## config.mk

```make
export PLATFORM = ihp-sg13g2
export DESIGN_NAME = coproc_scheduler
export DESIGN_NICKNAME = d
export VERILOG_FILES = /design/src/rtl/coproc_scheduler.sv
export SDC_FILE = /design/constraint.sdc
export NUM_CORES = 1
export LEC_CHECK = 0
export ABC_CLOCK_PERIOD_IN_PS = 2550
export BUFFER_PORTS_ARGS = -buffer_cell sg13g2_buf_4
export CORE_ASPECT_RATIO = 0.6
export CORE_MARGIN = 20
export CORE_UTILIZATION = 55
export DETAILED_ROUTE_END_ITERATION = 12
export GPL_TIMING_DRIVEN = 0
export HOLD_SLACK_MARGIN = 0.05
export PLACE_DENSITY = 0.91
export SLEW_MARGIN = 20
export SYNTH_ARGS = -nofsm -noshare
export SYNTH_HDL_FRONTEND = slang
export SYNTH_SLANG_ARGS = --single-unit
```

## constraint.sdc

```tcl
create_clock -name clk -period 2.55 [get_ports clk]
set_clock_uncertainty 0.1 [all_clocks]
set_input_delay 0.765 -clock clk [delete_from_list [all_inputs] [get_ports clk]]
set_output_delay 0.765 -clock clk [all_outputs]
set_load 0.005 [all_outputs]
```

## src/rtl/coproc_scheduler.sv

```systemverilog
// Coprocessor issue/completion scheduler for the 16-bit pipelined CPU.
// Issues FPU and crypto operations from Decode, buffers their results,
// shares the register-file write port with Writeback and keeps a
// per-register scoreboard used to stall Decode on hazards.
module coproc_scheduler #(
    parameter int unsigned NREG = 8,
    parameter int unsigned DW   = 16
) (
    input  logic                     clk,
    input  logic                     rst,
    input  logic                     dec_valid,
    input  logic                     dec_is_cp,
    input  logic                     dec_unit,
    input  logic [$clog2(NREG)-1:0]  dec_rd,
    input  logic [$clog2(NREG)-1:0]  dec_rs1,
    input  logic [$clog2(NREG)-1:0]  dec_rs2,
    input  logic                     dec_uses_rs2,
    input  logic [DW-1:0]            dec_op_a,
    input  logic [DW-1:0]            dec_op_b,
    input  logic [2:0]               dec_funct3,
    input  logic                     stall_in,
    input  logic                     RegwriteW,
    input  logic [$clog2(NREG)-1:0]  RdW,
    input  logic [DW-1:0]            ResultW,
    output logic                     stallD,
    output logic                     fpu_start,
    output logic                     crypto_start,
    output logic [DW-1:0]            cp_op_a,
    output logic [DW-1:0]            cp_op_b,
    output logic [2:0]               cp_funct3,
    input  logic                     fpu_done,
    input  logic [DW-1:0]            fpu_result,
    input  logic                     crypto_done,
    input  logic [DW-1:0]            crypto_result,
    output logic                     rf_wr_en,
    output logic [$clog2(NREG)-1:0]  rf_wr_addr,
    output logic [DW-1:0]            rf_wr_data,
    output logic                     cp_busy
);

    localparam int unsigned RW = $clog2(NREG);

    typedef enum logic [1:0] {
        ST_IDLE,
        ST_BUSY,
        ST_HOLD
    } unit_state_t;

    unit_state_t       r_fpu_st, w_fpu_st_nxt;
    unit_state_t       r_cry_st, w_cry_st_nxt;
    logic [NREG-1:0]   r_pend, w_pend_nxt;
    logic [RW-1:0]     r_fpu_tag, r_cry_tag;
    logic [DW-1:0]     r_fpu_buf, r_cry_buf;
    logic              r_rr;          // 0: FPU wins next tie, 1: crypto
    logic              r_fpu_start, r_cry_start;
    logic [DW-1:0]     r_op_a, r_op_b;
    logic [2:0]        r_funct3;

    logic w_haz, w_tgt_busy, w_ustall, w_stall;
    logic w_issue, w_issue_fpu, w_issue_cry;
    logic w_fpu_hold, w_cry_hold, w_drain_fpu, w_drain_cry;

    assign w_haz       = dec_valid & (r_pend[dec_rs1] | (dec_uses_rs2 & r_pend[dec_rs2]) | r_pend[dec_rd]);
    assign w_tgt_busy  = dec_unit ? (r_cry_st != ST_IDLE) : (r_fpu_st != ST_IDLE);
    assign w_ustall    = dec_valid & dec_is_cp & w_tgt_busy;
    assign w_stall     = w_haz | w_ustall;
    assign w_issue     = dec_valid & dec_is_cp & ~w_stall & ~stall_in;
    assign w_issue_fpu = w_issue & ~dec_unit;
    assign w_issue_cry = w_issue & dec_unit;
    assign w_fpu_hold  = (r_fpu_st == ST_HOLD);
    assign w_cry_hold  = (r_cry_st == ST_HOLD);

    assign stallD       = rst & w_stall;
    assign fpu_start    = rst & r_fpu_start;
    assign crypto_start = rst & r_cry_start;
    assign cp_op_a      = r_op_a;
    assign cp_op_b      = r_op_b;
    assign cp_funct3    = r_funct3;
    assign cp_busy      = (r_fpu_st != ST_IDLE) | (r_cry_st != ST_IDLE);

    // Choose which held buffer drains; Writeback always takes the port first
    always_comb begin
        w_drain_fpu = 1'b0;
        w_drain_cry = 1'b0;
        if (!RegwriteW) begin
            if (w_fpu_hold && w_cry_hold) begin
                w_drain_fpu = ~r_rr;
                w_drain_cry = r_rr;
            end else begin
                w_drain_fpu = w_fpu_hold;
                w_drain_cry = w_cry_hold;
            end
        end
    end

    // Register-file write port mux, suppressed while in reset
    always_comb begin
        rf_wr_en   = 1'b0;
        rf_wr_addr = '0;
        rf_wr_data = '0;
        if (RegwriteW) begin
            rf_wr_en   = 1'b1;
            rf_wr_addr = RdW;
            rf_wr_data = ResultW;
        end else if (w_drain_fpu) begin
            rf_wr_en   = 1'b1;
            rf_wr_addr = r_fpu_tag;
            rf_wr_data = r_fpu_buf;
        end else if (w_drain_cry) begin
            rf_wr_en   = 1'b1;
            rf_wr_addr = r_cry_tag;
            rf_wr_data = r_cry_buf;
        end
        if (!rst) begin
            rf_wr_en = 1'b0;
        end
    end

    // Scoreboard update: clear on drain, set on issue (never the same register)
    always_comb begin
        w_pend_nxt = r_pend;
        if (w_drain_fpu) w_pend_nxt[r_fpu_tag] = 1'b0;
        if (w_drain_cry) w_pend_nxt[r_cry_tag] = 1'b0;
        if (w_issue)     w_pend_nxt[dec_rd]    = 1'b1;
    end

    // FPU unit next-state
    always_comb begin
        w_fpu_st_nxt = r_fpu_st;
        case (r_fpu_st)
            ST_IDLE: if (w_issue_fpu) w_fpu_st_nxt = ST_BUSY;
            ST_BUSY: if (fpu_done)    w_fpu_st_nxt = ST_HOLD;
            ST_HOLD: if (w_drain_fpu) w_fpu_st_nxt = ST_IDLE;
            default: w_fpu_st_nxt = ST_IDLE;
        endcase
    end

    // Crypto unit next-state
    always_comb begin
        w_cry_st_nxt = r_cry_st;
        case (r_cry_st)
            ST_IDLE: if (w_issue_cry) w_cry_st_nxt = ST_BUSY;
            ST_BUSY: if (crypto_done) w_cry_st_nxt = ST_HOLD;
            ST_HOLD: if (w_drain_cry) w_cry_st_nxt = ST_IDLE;
            default: w_cry_st_nxt = ST_IDLE;
        endcase
    end

    // Unit state registers
    always_ff @(posedge clk or negedge rst) begin
        if (!rst) begin
            r_fpu_st <= ST_IDLE;
            r_cry_st <= ST_IDLE;
        end else begin
            r_fpu_st <= w_fpu_st_nxt;
            r_cry_st <= w_cry_st_nxt;
        end
    end

    // Issue latches, result buffers, scoreboard and arbitration pointer
    always_ff @(posedge clk or negedge rst) begin
        if (!rst) begin
            r_pend      <= '0;
            r_fpu_tag   <= '0;
            r_cry_tag   <= '0;
            r_fpu_buf   <= '0;
            r_cry_buf   <= '0;
            r_rr        <= 1'b0;
            r_fpu_start <= 1'b0;
            r_cry_start <= 1'b0;
            r_op_a      <= '0;
            r_op_b      <= '0;
            r_funct3    <= '0;
        end else begin
            r_pend      <= w_pend_nxt;
            r_fpu_start <= w_issue_fpu;
            r_cry_start <= w_issue_cry;
            if (w_issue) begin
                r_op_a   <= dec_op_a;
                r_op_b   <= dec_op_b;
                r_funct3 <= dec_funct3;
            end
            if (w_issue_fpu) r_fpu_tag <= dec_rd;
            if (w_issue_cry) r_cry_tag <= dec_rd;
            if ((r_fpu_st == ST_BUSY) && fpu_done)    r_fpu_buf <= fpu_result;
            if ((r_cry_st == ST_BUSY) && crypto_done) r_cry_buf <= crypto_result;
            // pointer always points away from the unit that drained last
            if (w_drain_fpu)      r_rr <= 1'b1;
            else if (w_drain_cry) r_rr <= 1'b0;
        end
    end

endmodule
```

==> results of run 1 <==
==> layer usage <==
layer | routed length [um] | share of wire (%) | up-vias
Metal3 | 8131 | 42 | 111
Metal5 | 94 | 0.49 | -
Metal1 | - | - | 1757
Metal4 | 528 | 2.7 | 8
Metal2 | 10460 | 54 | 1637
==> power groups by stage <==
stage               Combinational (mW)  Sequential (mW)  Clock, mW
finish                            1.35             3.03       1.38
floorplan                        0.618             2.93          0
CTS                               1.35             3.03       1.39
detailed placement                1.31             3.03          0
global route                      1.44             3.06       1.44
global placement                  1.23             2.99          0
==> critical path: stages <==
cell and delay [ns]:
buf_4 0.06, nor2_1 0.11, buf_2 0.11, and2_1 0.10
buf_2 0.13, buf_8 0.10, a22oi_1 0.07, o21ai_1 0.07
buf_4 0.13
==> synth_stat cells, drive strengths merged <==
master	count	share of area [%]
a21oi	1	0.12
a22oi	19	2.7
and2	5	0.60
and3	2	0.34
and4	1	0.19
buf	18	2.8
dfrbpq	88	57
inv	25	1.8
mux2	78	19
mux4	5	2.5
nand2	8	0.77
nand2b	8	0.96
nand3	16	1.9
nand3b	1	0.17
nand4	13	1.9
nor2	8	0.82
nor2b	9	1.1
nor3	2	0.24
nor4	2	0.43
o21ai	31	3.7
or2	6	0.75
or3	1	0.17
==> final cells by class <==
cell class,instances,area share (%)
inverters,25,1.251
repair buffers,195,24.16
multi-input cells,216,26.25
plain buffers,18,2.057
clock inverters,8,0.3949
clock buffers,17,6.796
flip-flops and latches,88,39.10
==> flip-flops by register name, indices dropped and copies added, names as in the netlist <==
register	cells
cp_funct3	3
cp_op_a	16
cp_op_b	16
r_cry_buf	16
r_cry_st	2
r_cry_start	1
r_cry_tag	3
r_fpu_buf	16
r_fpu_st	2
r_fpu_start	1
r_fpu_tag	3
r_pend	8
r_rr	1
==> worst max-delay path by stage <==
| stage | endpoint | slack, ns | depth (start not counted) |
|---|---|---|---|
| after global placement | rf_wr_addr[2] | -0.07 | 7 |
| after detailed placement | rf_wr_data[13] | -0.26 | 10 |
| after floorplan | stallD | 0.25 | 6 |
| final | rf_wr_data[15] | 0.03 | 9 |
| after global routing | rf_wr_addr[0] | -0.003 | 10 |
| after CTS | crypto_start | 0.006 | 6 |
==> stage by stage <==
stage	hold slack [ns]	setup TNS, ns	worst slack [ns]	power, mW
detailed placement	0.2073	-3.474	-0.2595	4.334
finish	0.2175	0	0.03240	5.759
global route	0.2275	-0.003067	-0.003067	5.946
CTS	0.2153	0	0.006106	5.765
global placement	0.2064	-0.9506	-0.07397	4.223
floorplan	0.1853	0	0.2480	3.551
==> kinds of logic (layout without fill, tap and decap cells) <==
kind of cell,count (synthesis),count (layout),share of synthesized area [%]
multiplexers,83,83,21.31
buffers and inverters,43,263,4.642
AND/OR/NAND/NOR,82,82,10.32
flip-flops,88,88,57.15
AO/OA/AOI/OAI,51,51,6.581
==> repair_timing <==
item                                    4_1_cts  5_1_grt
gates resized for setup                      15       11
endpoints found under the setup margin       17       19
setup buffers                                 1        1
endpoints found under the hold margin         0        0
pin swaps                                     0        1
==> layout by cell type (no fill, tap or decap) <==
master    instances
or2_2             1
mux2_2            1
mux4_1            5
buf_2             7
buf_1            33
nor2_1            6
o21ai_1          31
nand3_1          16
nand2_1           8
or3_1             1
and4_1            1
buf_8             6
inv_2             1
dfrbpq_1         88
inv_1            32
nor2b_1           9
nor4_1            1
nor3_2            1
nand3b_1          1
buf_16           17
and3_1            2
nor4_2            1
nor2_2            2
and2_1            5
nand4_1          13
a21oi_1           1
a22oi_1          19
or2_1             5
mux2_1           77
nand2b_1          8
nor3_1            1
buf_4           167
==> results.toml, run 1 <==
[logic_synthesis]
syn_area_um2 = 7544
synth_cell_types = 29
avgSynthCellArea_um2 = 21.74
syn-instance-count = 347
ys_ff_latch = 88
synth_seq_area_share_pct = 57.15
syn_nets = 452
ys_warn_count = 1

[finish]
ff_latch_area_um2 = 4311
post-route-util_pct = 84.15
drive_gt1_share_pct = 35.98
syn2layout_area_growth_pct = 46.15
fill_cells = 397
num_antenna_cells = 0
nNetsFinal = 666
instances_no_fill = 567
stdcell_area_um2 = 11030
multi_input_area_um2 = 2894

[power_and_ir_drop]
p_per_area_nw_per_um2 = 522.3
p_int_mw = 4.542
p_clk_share_pct = 24.0
switching_share_pct = 21.12
p_switching_mw = 1.216
power_leakage_nw = 256.7
seqPwrFrac_pct = 52.6
pwr-share-comb_pct = 23.4
vdd_drop_max_mv = 5.035

[min_path]
worst_hold_path.num_cells = 2
hp-class = "reg -> reg"
worstHoldStart = "r_pend[5]$_DFF_PN0_"
min_to = "r_pend[5]$_DFF_PN0_"

[worst_setup_path]
reg2reg_depth = 8
critical_path_required_ns = 1.69
path_max_fanout = 8
reg2reg_to = "cp_op_a[7]$_DFFE_PN0P_"
crit_type = "in -> out"
r2r_setup_slack_ns = 0.79
critical_path_arrival_ns = 1.65
worstSetupStartpoint = "RegwriteW"
timing.rr.start = "r_cry_st[0]$_DFFE_PN0P_"
critPathCaptureType = "output pin"
critPathLaunchType = "primary input"

[floorplan]
design.portCount = 164
taps = 0
die-width_um = 191.2
die_h_um = 130.7
coreArea_um2 = 13100
start_util_pct = 57.57
dieArea_um2 = 24990
num_rows = 23

[run]
timing.max_cap.violations = 0

[global_route]
track_usage_pct = 10.17
gr-usage-metal3_pct = 15.69
grt_max_degree = 17
grt_util_metal2_pct = 25.90
grt_pass1_wl_mm = 28.49
grt-ovfl-total = 0
top_usage_layer = "Metal2"
antenna_found_initial = 0
use_metal4_pct = 0.1960
grt_pass1_vias = 3771

[timing]
max_freq_mhz = 397.2
slew_headroom_pct = 82.62
finalSetupViolCount = 0
max_slew.worst_pin.slew_ns = 0.4357
min_period_over_period_pct = 98.73
fin_crit_ns = 2.518
final_max_slew_viol_count = 0
hold_viol = 0
drv_fanout = 1

[clock_tree]
cts_buffers = 17
htreeDepth = 4
clk_path_buf_depth = 2
root_buffer = "buf_8"
clk_pin_slew_worst_paths_ns = 0.03
clk_latency_ns = 0.29
holdBufCountCts = 0
clock_sinks = 88
cts_tree = "done"

[placed_design]
dp.final_hpwl_mm = 15.38
dpl.cell_count = 540
placed_area_um2 = 10110
place_congestion = 0.5526
portBuffers = 161

[detailed_routing]
vias = 3513
post_drt_wl_per_cell_um = 33.88
drtIter0Drc = 176
first_pass_iters = 4
drtAntennaViolNets = 0
via_per_inst = 6.196
finalWirelength_mm = 19.21
drcViolationCount = 0

[status]
outcome = "complete, but fails checks"
violations = "fanout limit"
No activity file was read; power rests on OpenSTA's default activity.
==> inputs of run 2 (changes only) <==
--- a/config.mk
+++ b/config.mk
@@ -8,12 +8,14 @@
 export ABC_CLOCK_PERIOD_IN_PS = 2550
 export BUFFER_PORTS_ARGS = -buffer_cell sg13g2_buf_4
 export CORE_ASPECT_RATIO = 0.6
-export CORE_MARGIN = 20
-export CORE_UTILIZATION = 55
+export CORE_MARGIN = 24
+export CORE_UTILIZATION = 56
+export CTS_BUF_LIST = sg13g2_buf_8
 export DETAILED_ROUTE_END_ITERATION = 12
 export GPL_TIMING_DRIVEN = 0
 export HOLD_SLACK_MARGIN = 0.05
-export PLACE_DENSITY = 0.91
+export PLACE_DENSITY = 0.92
+export SKIP_CTS_REPAIR_TIMING = 1
 export SLEW_MARGIN = 20
 export SYNTH_ARGS = -nofsm -noshare
 export SYNTH_HDL_FRONTEND = slang
==> run 2 against run 1 <==
Effect of this change:
- the flow still finishes with violations (fanout limit)
- clock power is 38% lower
- non-clock buffer count is 2 higher
- largest power group unchanged
- sequential power hardly changed
- flip-flop and latch count stayed put
- final cell count is 0.35% higher
- maximum frequency is 0.89% lower
- die area is 9.2% higher
- critical endpoint is now rf_wr_addr[2]
- critical path depth stayed put
- register-to-register slack better by 0.07 ns
- routed wire length is 5.5% higher
- core utilization is 2.1 points lower
==> results.toml, run 2 (same netlist as run 1, synthesis figures left out) <==
[worst_setup_path]
r2r_setup_slack_ns = 0.86
path_buf_inv = 5
path_cells = "buf_4, nor2_1, buf_2, and2_1, buf_2, buf_8, a22oi_1, o21ai_1, buf_4"
critPathLaunchType = "primary input"
timing.rr.start = "r_cry_st[0]$_DFFE_PN0P_"
max_stage_delay_ns = 0.13
critical_path_required_ns = 1.69
crit_type = "in -> out"
slowest_stage = "buf_4"
path_max_fanout = 8
critical_path_arrival_ns = 1.68
reg2reg_to = "cp_op_a[12]$_DFFE_PN0P_"
reg2reg_depth = 8
cp_top_family = "buffers and inverters"
critPathCaptureType = "output pin"

[power_and_ir_drop]
seqPwrFrac_pct = 57.6
power_leakage_nw = 259.7
p_clk_share_pct = 16.3
p_int_mw = 4.097
pwr-share-comb_pct = 26.0
switching_share_pct = 21.93
p_per_area_nw_per_um2 = 491.0
p_switching_mw = 1.151
total_power_mw = 5.248
vdd_drop_max_mv = 4.411

[placed_design]
place_congestion = 0.5542
portBuffers = 161
place_ws_ns = -0.2317
placed_area_um2 = 10110
dp.final_hpwl_mm = 15.55

[global_route]
grt_pass1_vias = 3734
antenna_found_initial = 0
grt-ovfl-total = 0
grt_max_degree = 17
grt_pass1_wl_mm = 28.66
track_usage_pct = 9.421

[floorplan]
num_rows = 23
coreArea_um2 = 13020
die_h_um = 137.9
start_util_pct = 57.94
taps = 0
die-width_um = 197.8
dieArea_um2 = 27280
design.portCount = 164

[clock_tree]
cts_buffers = 17
cts_tree = "done"
htreeDepth = 4
clk_pin_slew_worst_paths_ns = 0.03
clock_sinks = 88
clk_path_buf_depth = 2
clk_latency_ns = 0.23
root_buffer = "buf_8"

[detailed_routing]
highest_layer = "Metal5"
first_pass_iters = 4
wl_metal2_mm = 10.84
drcViolationCount = 0
wl_metal3_mm = 8.707
drtIter0Drc = 232
via_per_inst = 6.336
post_drt_wl_per_cell_um = 35.63
finalWirelength_mm = 20.27
vias = 3605
drtAntennaViolNets = 0
dr_wl_metal4_um = 670

[timing]
fin_ws_ns = 0.009830
max_freq_mhz = 393.7
hold_viol = 0
finalSetupTns_ns = 0
drv_fanout = 1
fin_crit_ns = 2.540
finalSetupViolCount = 0
max_slew.worst_pin.slew_ns = 0.4142
final_max_slew_viol_count = 0
slew_headroom_pct = 83.48
min_period_over_period_pct = 99.61

[finish]
fill_cells = 426
nNetsFinal = 668
stdcell_area_um2 = 10690
final_cell_mix = "buf_4, dfrbpq_1, mux2_1"
drive_gt1_share_pct = 35.50
num_antenna_cells = 0
syn2layout_area_growth_pct = 41.68
multi_input_area_um2 = 2887
ff_latch_area_um2 = 4311
layout.cells.most_common = "buf_4"

[status]
outcome = "complete, but fails checks"
violations = "fanout limit"

[min_path]
hp-class = "reg -> reg"
min_to = "r_fpu_buf[9]$_DFFE_PN0P_"
worstHoldStart = "r_fpu_buf[9]$_DFFE_PN0P_"
worst_hold_path.num_cells = 1

[run]
timing.max_cap.violations = 0
## run 2: cell count changes in the layout (fill, tap and decap cells not counted), sizes merged
cell  delta
buf      +2
## run 2: power groups by stage
stage / Clock [mW] / Sequential (mW) / Combinational (mW)
2_1_floorplan: 0 / 2.93 / 0.618
3_3_place_gp: 0 / 3.00 / 1.24
3_5_place_dp: 0 / 3.02 / 1.30
4_1_cts: 0.861 / 3.02 / 1.31
5_1_grt: 0.920 / 3.08 / 1.48
6_report: 0.856 / 3.02 / 1.37
## run 2: metal layers
layer	GRT usage [%]	up-vias
Metal1	-	1764
Metal2	23.60	1710
Metal3	15.00	125
Metal4	0	6
Metal5	0	-
## run 2: cell type report
class,instances,share of cell area [%]
Sequential cell,88,40.33
Multi-Input combinational cell,216,27.01
Timing Repair Buffer,197,25.09
Clock buffer,17,3.751
Buffer,18,2.122
Inverter,25,1.290
Clock inverter,8,0.4074
## run 2: worst max path at each step
stage                          from  depth (start not counted)             to  slack [ns]
after floorplan           dec_rd[0]                          6         stallD        0.25
after global placement    RegwriteW                          7  rf_wr_addr[0]       -0.06
after detailed placement  RegwriteW                          9  rf_wr_data[2]       -0.23
after CTS                 RegwriteW                          9  rf_wr_data[2]       -0.25
after global routing      dec_rd[1]                          8         stallD       -0.03
final                     RegwriteW                          9  rf_wr_addr[2]        0.01
## run 2: through the flow
step                      hold slack [ns]  cells  utilization, %
final                              0.2204    569           82.09
after floorplan                    0.1853    347               -
after global routing               0.2249    569           82.09
after global placement             0.2034    508           75.89
after CTS                          0.2223    565           81.09
after detailed placement           0.2085    540           77.68
==> inputs of run 3 (changes only) <==
--- a/config.mk
+++ b/config.mk
@@ -5,16 +5,18 @@
 export SDC_FILE = /design/constraint.sdc
 export NUM_CORES = 1
 export LEC_CHECK = 0
-export ABC_CLOCK_PERIOD_IN_PS = 2550
+export ABC_AREA = 1
+export ABC_CLOCK_PERIOD_IN_PS = 2280
 export BUFFER_PORTS_ARGS = -buffer_cell sg13g2_buf_4
+export CAP_MARGIN = 40
 export CORE_ASPECT_RATIO = 0.6
 export CORE_MARGIN = 24
-export CORE_UTILIZATION = 56
+export CORE_UTILIZATION = 48
 export CTS_BUF_LIST = sg13g2_buf_8
 export DETAILED_ROUTE_END_ITERATION = 12
 export GPL_TIMING_DRIVEN = 0
 export HOLD_SLACK_MARGIN = 0.05
-export PLACE_DENSITY = 0.92
+export PLACE_DENSITY = 0.83
 export SKIP_CTS_REPAIR_TIMING = 1
 export SLEW_MARGIN = 20
 export SYNTH_ARGS = -nofsm -noshare
==> constraint.sdc (replaced) <==
create_clock -name clk -period 2.28 [get_ports clk]
set_clock_uncertainty 0.1 [all_clocks]
set_input_delay 0.684 -clock clk [delete_from_list [all_inputs] [get_ports clk]]
set_output_delay 0.684 -clock clk [all_outputs]
set_load 0.005 [all_outputs]
==> run 3 against run 2 <==
Effect of this change:
- synthesized cell count grew 46%
- sequential share of layout area decreased by 3.1 points
- hold slack got worse by 0.019 ns
- clock power up 12%
- die area increased by 20%
- core utilization down 13 points
- the flow finishes with violations (fanout limit, setup timing)
- worst setup slack lost 0.045 ns
- flip-flop and latch count unchanged
- critical path depth up 4
- via count increased by 17%
- clock-buffer cell count unchanged
- sequential power is 5% higher
==> results.toml, run 3 <==
[floorplan]
taps = 0
dieArea_um2 = 32680
num_rows = 26
die_h_um = 150.0
start_util_pct = 49.79
design.portCount = 164
die-width_um = 217.9
coreArea_um2 = 16700

[worst_setup_path]
path_cells = "buf_16, buf_16, buf_16, nor3_2, nand2_2, nand2_2, nor2_2, nand2_2, nor2_2, nand2_2, a21oi_2, nor2_2, buf_8"
max_stage_delay_ns = 0.13
path_max_fanout = 7
critical_path_arrival_ns = 1.53
crit_top_cell = "nand2_2"
critical_path_required_ns = 1.50
timing.rr.start = "r_pend[4]$_DFF_PN0_"
critPathCaptureType = "output pin"
worstSetupStartpoint = "dec_rd[0]"
slowest_stage = "a21oi_2"
path_buf_inv = 4
critPathLaunchType = "primary input"
crit_type = "in -> out"
cp_top_family = "simple AND/OR/NAND/NOR gates"

[placed_design]
dpl.cell_count = 704
place_congestion = 0.5873
portBuffers = 160
dp.final_hpwl_mm = 18.13
placed_area_um2 = 10900
place_ws_ns = -0.5973

[timing]
fin_crit_ns = 2.315
max_freq_mhz = 431.9
finalSetupTns_ns = -0.03534
holdWs_ns = 0.2013
fin_ws_ns = -0.03534
min_period_over_period_pct = 101.5
final_max_slew_viol_count = 0
rsz0062_at_grt = "true"
hold_viol = 0
drv_fanout = 1
finalSetupViolCount = 1
slew_headroom_pct = 85.37
max_slew.worst_pin.slew_ns = 0.3669

[detailed_routing]
finalWirelength_mm = 22.01
drtAntennaViolNets = 0
first_pass_iters = 4
vias = 4217
drcViolationCount = 0
drtIter0Drc = 257
via_per_inst = 5.753
post_drt_wl_per_cell_um = 30.02

[logic_synthesis]
synth_common_cells = "nand2_1, dfrbpq_1, inv_1"
syn_nets = 613
yosysTopAreaCell = "dfrbpq_1"
synth.most_common_cell = "nand2_1"
syn_area_um2 = 8315
yosys-top-cells-area = "dfrbpq_1, nand2_1, mux2_1"
ys_ff_latch = 88
synth_seq_area_share_pct = 51.84
synth_cell_types = 25
avgSynthCellArea_um2 = 16.37
syn-instance-count = 508
netlist.area_leader.share_pct = 51.84
synthFlopType = "dfrbpq_1"
ys_warn_count = 1

[clock_tree]
clk_latency_ns = 0.24
cts_buffers = 17
clk_pin_slew_worst_paths_ns = 0.03
cts_tree = "done"
htreeDepth = 4
clock_sinks = 88
clk_path_buf_depth = 2
root_buffer = "buf_8"

[global_route]
grt_pass1_wl_mm = 32.70
antenna_found_initial = 0
grt-ovfl-total = 0
grt_pass1_vias = 4564
grt_max_degree = 17
track_usage_pct = 9.088

[status]
violations = "fanout limit, setup timing"
outcome = "complete, but fails checks"

[finish]
layout.cells.most_common = "buf_4"
syn2layout_area_growth_pct = 39.12
stdcell_area_um2 = 11570
post-route-util_pct = 69.27
drive_gt1_share_pct = 35.06
nNetsFinal = 832
instances_no_fill = 733
fill_cells = 778
final_cell_mix = "buf_4, nand2_1, dfrbpq_1"
num_antenna_cells = 0

[min_path]
worstHoldStart = "cp_op_a[11]$_DFFE_PN0P_"
hp-class = "reg -> reg"

[power_and_ir_drop]
total_power_mw = 5.430
p_per_area_nw_per_um2 = 469.4
vdd_drop_max_mv = 7.310
power_leakage_nw = 428.4

[run]
timing.max_cap.violations = 0
run 3: layer usage:
| metal | wire length (um) | track usage (%) |
|---|---|---|
| Metal3 | 10250 | 15.08 |
| Metal2 | 10980 | 21.99 |
| Metal5 | 3 | 0 |
| Metal4 | 773 | 0.1531 |
run 3: cell type report:
cell class	count	area, um2	share of cell area, %
repair buffers	200	2747	23.75
plain buffers	29	520.7	4.501
clock inverters	8	43.55	0.3764
inverters	65	368.3	3.184
flip-flops and latches	88	4311	37.26
clock buffers	17	401.0	3.466
multi-input cells	326	3177	27.46
run 3: cells by family after synthesis:
| family | share of synthesized area [%] |
|---|---|
| AND/OR/NAND/NOR | 25.75 |
| buffers and inverters | 10.34 |
| AO/OA/AOI/OAI | 5.084 |
| multiplexers | 6.982 |
| flip-flops | 51.84 |
run 3: tightest hold or removal path, cell delays in order (launching register included):
cell      delay (ns)
dfrbpq_1        0.18
inv_1           0.03
o21ai_1         0.06
run 3: worst paths after layout:
kind,slack [ns],cells past startpoint,end
hold / removal,0.20,2,cp_op_a[11]$_DFFE_PN0P_
hold reg to reg,0.20,2,cp_op_a[11]$_DFFE_PN0P_
max in group asynchronous,0.82,4,r_cry_buf[9]$_DFFE_PN0P_
setup reg to reg,0.44,15,cp_op_a[8]$_DFFE_PN0P_
min in group asynchronous,0.66,2,r_pend[1]$_DFF_PN0_
setup / recovery,-0.04,13,stallD
run 3: report_power, final:
group	total, mW	switching, mW	internal (mW)
clock network	0.955	0.401	0.553
registers	3.16	0.261	2.90
logic	1.32	0.567	0.749
